## src/rtl/stage_memory.sv

```systemverilog
// ---------------------------------------------------------------------------
// stage_memory : pipeline memory stage (load/store unit)
//
// Takes one operation from the execute stage, issues a single data-memory
// request for loads/stores, waits for the acknowledge with a bounded timeout,
// and reports completion with a one-cycle done pulse. Every output is
// registered.
//
// Optional feature: define MISALIGN_CHECK_EN to reject halfword accesses at
// odd addresses and word accesses at non-word-aligned addresses. The access
// completes without a memory request and reports misaligned=1.
//
// Parameter
//   TIMEOUT     : max REQ cycles waiting for dmem_ack (1..255)
// Ports
//   clk, reset  : clock, synchronous active-high reset
//   start       : execute stage presents an operation (honoured in IDLE only)
//   alu_result  : byte address
//   store_data  : rs2 data for stores
//   mem_read    : load operation
//   mem_write   : store operation (neither set = non-memory instruction)
//   funct3      : 000 B, 001 H, 010 W, 100 BU, 101 HU
//   dmem_req/we/addr/wdata/be : memory request, word-aligned address
//   dmem_ack/rdata            : memory response
//   busy        : stall, high in REQ and DONE
//   done        : one-cycle completion pulse
//   load_data   : extended load result
//   error       : illegal funct3 or timeout (valid with done)
//   misaligned  : misaligned access (valid with done)
// ---------------------------------------------------------------------------
module stage_memory #(
  parameter int unsigned TIMEOUT = 16
) (
  input  logic        clk,
  input  logic        reset,
  input  logic        start,
  input  logic [31:0] alu_result,
  input  logic [31:0] store_data,
  input  logic        mem_read,
  input  logic        mem_write,
  input  logic [2:0]  funct3,
  output logic        dmem_req,
  output logic        dmem_we,
  output logic [31:0] dmem_addr,
  output logic [31:0] dmem_wdata,
  output logic [3:0]  dmem_be,
  input  logic        dmem_ack,
  input  logic [31:0] dmem_rdata,
  output logic        busy,
  output logic        done,
  output logic [31:0] load_data,
  output logic        error,
  output logic        misaligned
);

  localparam int unsigned CNT_W = 8;

  typedef enum logic [1:0] {IDLE, REQ, DONE} state_t;

  state_t           r_state;
  logic [CNT_W-1:0] r_cnt;
  logic [1:0]       r_lane;
  logic [2:0]       r_f3;
  logic             r_is_load;

  state_t           w_state_nxt;
  logic [CNT_W-1:0] w_cnt_nxt;
  logic             w_latch;
  logic             w_req_nxt;
  logic             w_we_nxt;
  logic [31:0]      w_addr_nxt;
  logic [31:0]      w_wdata_nxt;
  logic [3:0]       w_be_nxt;
  logic             w_done_nxt;
  logic [31:0]      w_ld_nxt;
  logic             w_err_nxt;
  logic             w_mis_nxt;

  logic             w_is_mem;
  logic             w_is_load;
  logic             w_illegal;
  logic             w_misal;
  logic [3:0]       w_be;
  logic [31:0]      w_wdata;
  logic [7:0]       w_byte;
  logic [15:0]      w_half;
  logic [31:0]      w_ext;
  logic             w_timeout;

  // Decode of the incoming operation; mem_read wins if both are set
  assign w_is_mem  = mem_read | mem_write;
  assign w_is_load = mem_read;
  assign w_illegal = (funct3 == 3'b011) || (funct3 == 3'b110) || (funct3 == 3'b111) ||
                     (!w_is_load && funct3[2]);

`ifdef MISALIGN_CHECK_EN
  assign w_misal = ((funct3[1:0] == 2'b01) && alu_result[0]) ||
                   ((funct3[1:0] == 2'b10) && (alu_result[1:0] != 2'b00));
`else
  assign w_misal = 1'b0;
`endif

  // Byte enables and lane-replicated store data from the incoming operation
  always_comb begin
    w_be    = 4'b1111;
    w_wdata = store_data;
    case (funct3[1:0])
      2'b00: begin
        w_be    = 4'b0001 << alu_result[1:0];
        w_wdata = {4{store_data[7:0]}};
      end
      2'b01: begin
        w_be    = 4'b0011 << {alu_result[1], 1'b0};
        w_wdata = {2{store_data[15:0]}};
      end
      default: ;
    endcase
  end

  // Lane select and extension of the returned read data
  assign w_byte = 8'(dmem_rdata >> {r_lane, 3'b000});
  assign w_half = r_lane[1] ? dmem_rdata[31:16] : dmem_rdata[15:0];

  always_comb begin
    case (r_f3)
      3'b000:  w_ext = {{24{w_byte[7]}}, w_byte};
      3'b100:  w_ext = {24'd0, w_byte};
      3'b001:  w_ext = {{16{w_half[15]}}, w_half};
      3'b101:  w_ext = {16'd0, w_half};
      default: w_ext = dmem_rdata;
    endcase
  end

  // Timeout fires on the REQ cycle that would bring the wait count to TIMEOUT
  assign w_timeout = (({1'b0, r_cnt} + 9'd1) == 9'(TIMEOUT));

  // Next-state and next-output logic
  always_comb begin
    w_state_nxt = r_state;
    w_cnt_nxt   = r_cnt;
    w_latch     = 1'b0;
    w_req_nxt   = 1'b0;
    w_we_nxt    = 1'b0;
    w_addr_nxt  = 32'd0;
    w_wdata_nxt = 32'd0;
    w_be_nxt    = 4'd0;
    w_done_nxt  = 1'b0;
    w_ld_nxt    = load_data;
    w_err_nxt   = 1'b0;
    w_mis_nxt   = 1'b0;

    case (r_state)
      IDLE: begin
        if (start) begin
          w_latch = 1'b1;
          if (!w_is_mem) begin
            w_state_nxt = DONE;
            w_done_nxt  = 1'b1;
          end else if (w_illegal) begin
            w_state_nxt = DONE;
            w_done_nxt  = 1'b1;
            w_err_nxt   = 1'b1;
          end else if (w_misal) begin
            w_state_nxt = DONE;
            w_done_nxt  = 1'b1;
            w_mis_nxt   = 1'b1;
            w_ld_nxt    = 32'd0;
          end else begin
            w_state_nxt = REQ;
            w_cnt_nxt   = '0;
            w_req_nxt   = 1'b1;
            w_we_nxt    = !w_is_load;
            w_addr_nxt  = {alu_result[31:2], 2'b00};
            w_be_nxt    = w_be;
            w_wdata_nxt = w_is_load ? 32'd0 : w_wdata;
          end
        end
      end
      REQ: begin
        if (dmem_ack) begin
          w_state_nxt = DONE;
          w_done_nxt  = 1'b1;
          if (r_is_load) w_ld_nxt = w_ext;
        end else if (w_timeout) begin
          w_state_nxt = DONE;
          w_done_nxt  = 1'b1;
          w_err_nxt   = 1'b1;
          w_ld_nxt    = 32'd0;
        end else begin
          w_cnt_nxt   = r_cnt + CNT_W'(1);
          w_req_nxt   = 1'b1;
          w_we_nxt    = dmem_we;
          w_addr_nxt  = dmem_addr;
          w_be_nxt    = dmem_be;
          w_wdata_nxt = dmem_wdata;
        end
      end
      DONE: begin
        w_state_nxt = IDLE;
      end
      default: begin
        w_state_nxt = IDLE;
      end
    endcase
  end

  // State, latched operation and registered outputs
  always_ff @(posedge clk) begin
    if (reset) begin
      r_state    <= IDLE;
      r_cnt      <= '0;
      r_lane     <= 2'd0;
      r_f3       <= 3'd0;
      r_is_load  <= 1'b0;
      dmem_req   <= 1'b0;
      dmem_we    <= 1'b0;
      dmem_addr  <= 32'd0;
      dmem_wdata <= 32'd0;
      dmem_be    <= 4'd0;
      busy       <= 1'b0;
      done       <= 1'b0;
      load_data  <= 32'd0;
      error      <= 1'b0;
      misaligned <= 1'b0;
    end else begin
      r_state    <= w_state_nxt;
      r_cnt      <= w_cnt_nxt;
      if (w_latch) begin
        r_lane    <= alu_result[1:0];
        r_f3      <= funct3;
        r_is_load <= w_is_load;
      end
      dmem_req   <= w_req_nxt;
      dmem_we    <= w_we_nxt;
      dmem_addr  <= w_addr_nxt;
      dmem_wdata <= w_wdata_nxt;
      dmem_be    <= w_be_nxt;
      busy       <= (w_state_nxt != IDLE);
      done       <= w_done_nxt;
      load_data  <= w_ld_nxt;
      error      <= w_err_nxt;
      misaligned <= w_mis_nxt;
    end
  end

endmodule

```

## config.mk

```make
export PLATFORM = ihp-sg13g2
export DESIGN_NAME = stage_memory
export DESIGN_NICKNAME = d
export VERILOG_FILES = /design/src/rtl/stage_memory.sv
export SDC_FILE = /design/constraint.sdc
export NUM_CORES = 1
export LEC_CHECK = 0
export BUFFER_PORTS_ARGS = -buffer_cell sg13g2_buf_2
export CORE_UTILIZATION = 40
export DETAILED_ROUTE_END_ITERATION = 10
export PLACE_DENSITY = 0.68
export SETUP_SLACK_MARGIN = 0.15
export SLEW_MARGIN = 20
export SYNTH_ARGS = -nofsm -noshare
export SYNTH_HDL_FRONTEND = slang
export SYNTH_SLANG_ARGS = --single-unit
```

## constraint.sdc

```tcl
create_clock -name clk -period 1.2 [get_ports clk]
set_clock_uncertainty 0.05 [all_clocks]
set_input_delay 0.18 -clock clk [delete_from_list [all_inputs] [get_ports clk]]
set_output_delay 0.18 -clock clk [all_outputs]
set_load 0.005 [all_outputs]
```

# After elaboration in Yosys (flattened, before gate mapping)
# Index checks and enable logic that the tools add are counted.
[totals]
reg_bits = 121
inputBits = 105
out_inout_bits = 106
[classes]
add_sub_neg = 2
n_eq_ne = 16
shifts = 3
n_mux = 59
bitwise_logic = 1
reduce_logical = 13
[ops]
columns = ["cell", "count"]
rows = [
  ["two-way mux 32 bit", 11],
  ["case mux 32 bit (2 select lines)", 3],
  ["case mux 32 bit (4 select lines)", 1],
  ["two-way mux 8 bit", 5],
  [">> shifter 32 x 5 -> 8 bit", 1],
  ["two-way mux 1 bit", 20],
  ["two-way mux 4 bit", 5],
  ["two-way mux 16 bit", 1],
  ["case mux 4 bit (2 select lines)", 2],
  ["case mux 8 bit (2 select lines)", 1],
  ["== test 3 bit, second input constant", 4],
  ["two-way mux 2 bit", 5],
  ["!= test 2 bit, second input constant", 5],
  ["adder 8 x 1 -> 9 bit, second input constant", 1],
  ["== test 9 x 5 -> 1 bit, second input constant", 1],
  ["adder 8 x 1 -> 8 bit, second input constant", 1],
  ["case mux 1 bit (2 select lines)", 4],
  ["AND reduction 6 bit", 1],
  ["nonzero test 2 bit", 3],
  ["== test 2 x 1 -> 1 bit, second input constant", 2],
  ["zero test 2 bit", 2],
  ["case mux 2 bit (2 select lines)", 1],
  ["<< shifter 1 x 2 -> 4 bit, first input constant", 1],
  ["<< shifter 2 x 2 -> 4 bit, first input constant", 1],
  ["other kinds (10)", 12],
]

# Longest topological paths before layout
# Gate-level depths: netlist of run 1.
[depth]
depth_word = 9
mapped_depth = 9
ltp_nobuf = 5

# Least setup slack after synthesis of run 1
# OpenSTA, ideal clock, no wires.
[synth_timing]
kind = "reg-to-reg"
startpoint = "register r_state[0]"
endpoint = "register dmem_wdata[31]"
setup_time_ps = 120
t_arrival_ps = 986
setup_slack_ps = 44
stages_incl_launch_ff = 7
n_path_buf = 1
period_less_slack_ps = 1156
path_cell_list = "dfrbpq_1 nor2_2 nand2_2 nor4_2 buf_8 a22oi_1 nor2_2"
[synth_between]
elab_chain_len = 2
elab_cells_between_ends = 4
[synth_rtl]
columns = ["element", "line_no", "text"]
rows = [
  ["from (decl)", "60", "state_t r_state;"],
  ["from (signal assigned)", "226", "r_state <= w_state_nxt;"],
  ["== test 2 x 1 -> 1 bit / zero test 2 bit (equally long branches)", "152", "case (r_state)"],
  ["case mux 32 bit (2 select lines) / != test 3 bit (equally long branches)", "-", ""],
  ["to (signal assigned)", "236", "dmem_wdata <= w_wdata_nxt;"],
  ["to (decl)", "45", "output logic [31:0] dmem_wdata,"],
]
# Parallel ways exist; a longest one is shown, timed or not.
# A chain may end at the register's enable or synchronous reset.

# Worst setup path in the final report of run 1
[layout_timing]
startpoint = "register r_cnt[4]"
endpoint = "register dmem_addr[27]"
[layout_between]
elab_chain_len = 3
[layout_rtl]
columns = ["element", "line_no", "text"]
rows = [
  ["from (decl)", "61", "logic [CNT_W-1:0] r_cnt;"],
  ["from (signal assigned)", "227", "r_cnt <= w_cnt_nxt;"],
  ["adder 8 x 1 -> 9 bit", "135", "assign w_timeout = (({1'b0, r_cnt} + 9'd1) == 9'(TIMEOUT));"],
  ["== test 9 x 5 -> 1 bit", "135", ""],
  ["!= test 3 bit (no source line)", "-", ""],
  ["to (signal assigned)", "235", "dmem_addr <= w_addr_nxt;"],
  ["to (decl)", "44", "output logic [31:0] dmem_addr,"],
]
# No other way between the ends.

==> results of run 1 <==
-- cell usage after synthesis, types with 7 or more instances --
cell,number
dfrbpq_1,119
buf_2,13
buf_4,7
nor3_1,14
buf_1,36
mux2_1,17
a21oi_1,64
nand2_1,48
inv_1,7
and2_1,10
o21ai_1,37
a21o_1,35
nor2b_1,22
nor2_1,86
a22oi_1,77
-- sequential cells by signal, summed over array words and instances (netlist names) --
signal      cells
dmem_wdata     32
load_data      32
dmem_addr      30
r_cnt           8
dmem_be         4
r_f3            3
r_lane          2
r_state         2
busy            1
dmem_req        1
dmem_we         1
done            1
error           1
r_is_load       1
-- worst reg2reg max path: stages (launching register included) --
cell	delay, ns
dfrbpq_1	0.18
nor4_2	0.19
nand2_2	0.11
and2_2	0.13
buf_8	0.11
buf_16	0.09
a22oi_1	0.09
nor2_1	0.06
-- kinds of logic (layout without fill, tap and decap cells) --
| group | after synthesis | count (layout) | synth area share |
|---|---|---|---|
| compound gates | 217 | 217 | 0.211 |
| simple gates | 204 | 204 | 0.156 |
| flops | 119 | 119 | 0.546 |
| buf+inv | 67 | 440 | 0.0574 |
| mux | 17 | 17 | 0.0289 |
| other cells | 2 | 122 | 0.00136 |
-- cell type report --
| type | instances | area share |
|---|---|---|
| timing repair buffer | 373 | 0.245 |
| sequential | 119 | 0.346 |
| clock buffer | 51 | 0.0899 |
| tie | 122 | 0.0524 |
| inverter | 7 | 0.00226 |
| clock inverter | 9 | 0.00290 |
| multi-input combinational | 438 | 0.261 |
-- power by group --
part	internal (W)	switching (W)
Sequential	0.00547	0.0000329
Combinational	0.000483	0.000462
Clock	0.00398	0.00154
Total	0.00994	0.00203
-- worst paths after layout --
kind,slack (ns),cells past startpoint,to,from
setup / recovery,0.08,7,dmem_addr[27],r_cnt[4]
hold / removal,0.03,3,r_is_load,reset
setup reg to reg,0.08,7,dmem_addr[27],r_cnt[4]
hold reg to reg,0.23,1,error,r_state[1]
-- layer usage --
layer / GRT usage / share of wire
Metal4: 0.00405 / 0.028
Metal3: 0.164 / 0.48
Metal5: 0 / 0.00080
Metal2: 0.224 / 0.50
-- repair_timing --
item | 4_1_cts | 5_1_grt
hold endpoints to repair | 57 | 5
pin swaps | 48 | 40
setup buffers | 12 | 7
hold buffers | 52 | 1
resized for setup | 55 | 36
setup endpoints to repair | 98 | 110
-- per-stage QoR --
| stage | instance area (sq um) | hold slack, ns | setup WS [ns] | utilization |
|---|---|---|---|---|
| 3_3_place_gp | 13700 | 0.228 | 0.0537 | 0.532 |
| 2_1_floorplan | 11700 | 0.213 | 0.0635 | - |
| 3_5_place_dp | 13700 | 0.227 | 0.0192 | 0.532 |
| 6_report | 16900 | 0.0323 | 0.0785 | 0.654 |
| 5_1_grt | 16900 | 0.00550 | 0.0136 | 0.654 |
| 4_1_cts | 16600 | -0.0601 | 0.117 | 0.642 |
==> results.cfg, run 1 <==
[sta]
hold_viol = 0
setup_viol = 0
slew_headroom = 0.928
period_needed_ns = 1.12
drv_slew = 0
tns_ns = 0
fanout_violations = 1
rsz0062_at_grt = yes
worst_slew_pin_slew_ns = 0.181
fin_crit_sh = 0.935
clock.fmax_mhz = 892

[final_layout]
layout-drive-gt1-share = 0.328
layout.area.seq_sq_um = 5850
final_common_cell = buf_2
layout_common_cells = buf_2, tiehi, dfrbpq_1
area_delta_synth_final_pct = 58.0
diodes = 0
final_cell_count_no_fill = 1119
multi_input_area_sq_um = 4410
fillers = 1254
final_nets = 1215

[routing]
drtIter0Drc = 281
wl_metal3_mm = 13.7
drc = 0
dr_total_vias = 6045
vias_per_cell = 5.40
wl_metal2_mm = 14.3
wl_mm = 28.9
routedWlPerCell_um = 25.8
ant_nets = 0
drt_pass1_iterations = 4
wl_metal4_um = 798

[global_routing]
grt_usage = 0.0966
grt-ovfl-total = 0
antenna_found_initial = 0
grt_pass1_wl_mm = 42.9
grt_pass1_vias = 6273
grt_max_degree = 17

[yosys]
yosysSeqAreaShare = 0.546
synth.top_cell.area_share = 0.546
syn_area_per_cell_sq_um = 17.1
syn_area_sq_um = 10700
synth-seq-cells = 119
yosysTopAreaCell = dfrbpq_1
yosysWarnings = 1
synth_cell_types = 32
syn_inst = 626
synth_area_leaders = dfrbpq_1, a22oi_1, nor2_1
synth_ff_type = dfrbpq_1

[setup_path]
cp_slowest_cell = nor4_2
critPathCaptureType = flip-flop
crit_chain = nor4_2, nand2_2, and2_2, buf_8, buf_16, a22oi_1, nor2_1
path_class = flip-flop to flip-flop
worstPathRequired_ns = 1.39
critical_path.max_stage_delay_ns = 0.19
worstPathMaxFanout = 8
arrival_ns = 1.31
crit_buf_inv = 2
start_kind = flip-flop
crit_family = simple AND/OR/NAND/NOR gates

[pwr]
totalPowerFinal_w = 0.0120
vdd_drop_max_mv = 8.78
p_per_area_nw_per_um2 = 709
p_leak_nw = 705

[die]
fp.coreArea_sq_um = 25800
io_pins = 211
die_w_um = 198
die_area_sq_um = 39400
num_rows = 42
start_util = 0.414
die_h_um = 198
tapCellCount = 0

[clock_network]
cts_buffers = 49
h-tree-depth = 5
cts.sinks = 119
cts_root_buffer = buf_8
ctsLongestPathBuffers = 3
clk_pin_slew_ns = 0.02
clk_latency_ns = 0.36
cts_tree = done

[place]
io_buffers = 207
dp_cells = 987
dp_hpwl_mm = 21.6
place.gp.congestion = 0.593

[hold_path]
worstHoldPathType = input pin to flip-flop

[job]
drv_cap = 0

[run_status]
status = finished, violations left
violations = fanout limit
(Power assumes the default switching activity.)
==> run 2: changes to the inputs <==
--- a/config.mk
+++ b/config.mk
@@ -8,7 +8,7 @@
 export BUFFER_PORTS_ARGS = -buffer_cell sg13g2_buf_2
 export CORE_UTILIZATION = 40
 export DETAILED_ROUTE_END_ITERATION = 10
-export PLACE_DENSITY = 0.68
+export PLACE_DENSITY = 0.66
 export SETUP_SLACK_MARGIN = 0.15
 export SLEW_MARGIN = 20
 export SYNTH_ARGS = -nofsm -noshare
==> constraint.sdc (replaced) <==
create_clock -name clk -period 1.1 [get_ports clk]
set_clock_uncertainty 0.05 [all_clocks]
set_input_delay 0.165 -clock clk [delete_from_list [all_inputs] [get_ports clk]]
set_output_delay 0.165 -clock clk [all_outputs]
set_load 0.005 [all_outputs]
==> run 2 against run 1 <==
Effect of this change:
- combinational power rose by 16%
- global-route usage fell by 0.14 points
- wire length fell by 0.34%
- sequential share of layout area fell by 1.1 points
- clock power rose by 10%
- sequential cell count did not move
- sequential power rose by 9.1%
- setup slack got worse by 0.12 ns
- maximum frequency fell by 1.9%
- largest cell class unchanged
- utilization rose by 2.1 points
- critical path depth did not move
- via count rose by 0.30%
- the flow finishes with violations (fanout limit, setup timing)
==> results.cfg, run 2 (synthesized netlist as in run 1, its figures left out) <==
[global_routing]
antenna_found_initial = 0
grt_pass1_vias = 6294
grt_pass1_wl_mm = 42.9
grt_max_degree = 17
grt_usage = 0.0951
grt-ovfl-total = 0

[clock_network]
cts_buffers = 49
cts_root_buffer = buf_8
clk_latency_ns = 0.37
h-tree-depth = 5
cts.sinks = 119
clk_pin_slew_ns = 0.02
cts_tree = done
ctsLongestPathBuffers = 3

[routing]
drtIter0Drc = 298
drc = 0
dr_total_vias = 6063
wl_metal3_mm = 13.2
routedWlPerCell_um = 25.3
wl_mm = 28.8
wl_metal2_mm = 15.1
wl_metal4_um = 425
drt_pass1_iterations = 4
vias_per_cell = 5.32
ant_nets = 0

[setup_path]
start_kind = flip-flop
crit_chain = and4_1, nand2_2, and2_2, buf_8, buf_8, a22oi_1, nor2_1
worstPathRequired_ns = 1.29
crit_end = dmem_addr[8]
crit_top_cell = buf_8
critical_path.max_stage_delay_ns = 0.20
worstPathMaxFanout = 7
rrSetupSlack_ns = -0.04
path_class = flip-flop to flip-flop
reg2reg_depth = 7
cp_slowest_cell = and4_1
r2r_start = r_cnt[3]
critPathCaptureType = flip-flop
r2r_end = dmem_addr[8]
arrival_ns = 1.33
crit_path_start = r_cnt[3]

[place]
io_buffers = 207
place_ws_ns = -0.0839
dp_hpwl_mm = 21.2
place.gp.congestion = 0.573

[sta]
drv_slew = 0
clock.fmax_mhz = 875
hold_viol = 0
slew_headroom = 0.920
fanout_violations = 1
setup_viol = 43
worst_slew_pin_slew_ns = 0.201
setup_ws_ns = -0.0432
rsz0062_at_grt = yes
period_needed_ns = 1.14
fin_crit_sh = 1.04

[die]
fp.coreArea_sq_um = 25800
die_w_um = 198
die_area_sq_um = 39400
start_util = 0.414
die_h_um = 198
io_pins = 211
num_rows = 42
tapCellCount = 0

[final_layout]
layout_common_cells = buf_2, tiehi, dfrbpq_1
final_common_cell = buf_2
final_nets = 1237
area_delta_synth_final_pct = 63.1
diodes = 0
final_core_util = 0.675
top_regs = dmem_wdata x32, load_data x32, dmem_addr x30
fillers = 1180
layout-drive-gt1-share = 0.318

[job]
drv_cap = 0

[pwr]
p_per_area_nw_per_um2 = 756
vdd_drop_max_mv = 14.7
p_leak_nw = 696

[hold_path]
holdPathStages = 4
worstHoldPathType = input pin to flip-flop

[run_status]
violations = fanout limit, setup timing
status = finished, violations left
-- run 2: worst min path at each step --
stage / from / endpoint / slack, ns
floorplan: r_state[1] / busy / 0.21
global placement: load_data[6] / load_data[6] / 0.23
detailed placement: load_data[3] / load_data[3] / 0.23
CTS: dmem_rdata[16] / load_data[16] / 0.0004
global route: dmem_rdata[28] / load_data[28] / 0.02
finish: dmem_rdata[17] / load_data[17] / 0.03
-- run 2: power by group --
group          total, W  switching, W  internal [W]
Combinational   0.00110      0.000515      0.000587
Sequential      0.00600     0.0000327       0.00597
Clock           0.00607       0.00174       0.00433
Total            0.0132       0.00229        0.0109
-- run 2: routing by layer --
| metal | global-route usage | up-vias | share of wire |
|---|---|---|---|
| Metal3 | 0.158 | 78 | 0.46 |
| Metal2 | 0.229 | 2770 | 0.53 |
| Metal5 | 0 | - | 0 |
| Metal1 | - | 3215 | - |
| Metal4 | 0.000787 | 0 | 0.015 |
-- run 2: layout make-up --
cell class | count | area [sq um] | share of cell area
inverter | 7 | 38.1 | 0.00219
sequential | 119 | 5840 | 0.335
clock inverter | 9 | 49.0 | 0.00281
clock buffer | 49 | 1500 | 0.0863
multi-input combinational | 438 | 4370 | 0.251
timing repair buffer | 395 | 4750 | 0.272
tie | 122 | 885 | 0.0508
-- run 2: critical path: cells and delay by family, from the launching register on --
kind            cells  cell delay [ns]
compound gates      1             0.11
flops               1             0.19
buf+inv             2             0.20
simple gates        4             0.48
-- run 2: what timing repair did --
item                                   4_1_cts  5_1_grt
endpoints found under the hold margin       58        1
pin swaps                                   32       30
setup endpoints to repair                  111      112
gates resized for setup                     34       34
setup buffers                               10        8
hold buffers                                58        1
-- run 2: through the flow --
| stage | instances | total power (W) | hold slack, ns | setup TNS (ns) | cell area, sq um |
|---|---|---|---|---|---|
| finish | 1139 | 0.0132 | 0.0281 | -0.687 | 17400 |
| detailed placement | 1004 | 0.00689 | 0.232 | -1.81 | 14200 |
| global placement | 1004 | 0.00688 | 0.231 | -1.03 | 14200 |
| floorplan | 746 | 0.00652 | 0.213 | -1.33 | 11900 |
| global route | 1139 | 0.0136 | 0.0185 | -5.85 | 17400 |
| CTS | 1130 | 0.0131 | 0.000438 | -0.241 | 17000 |
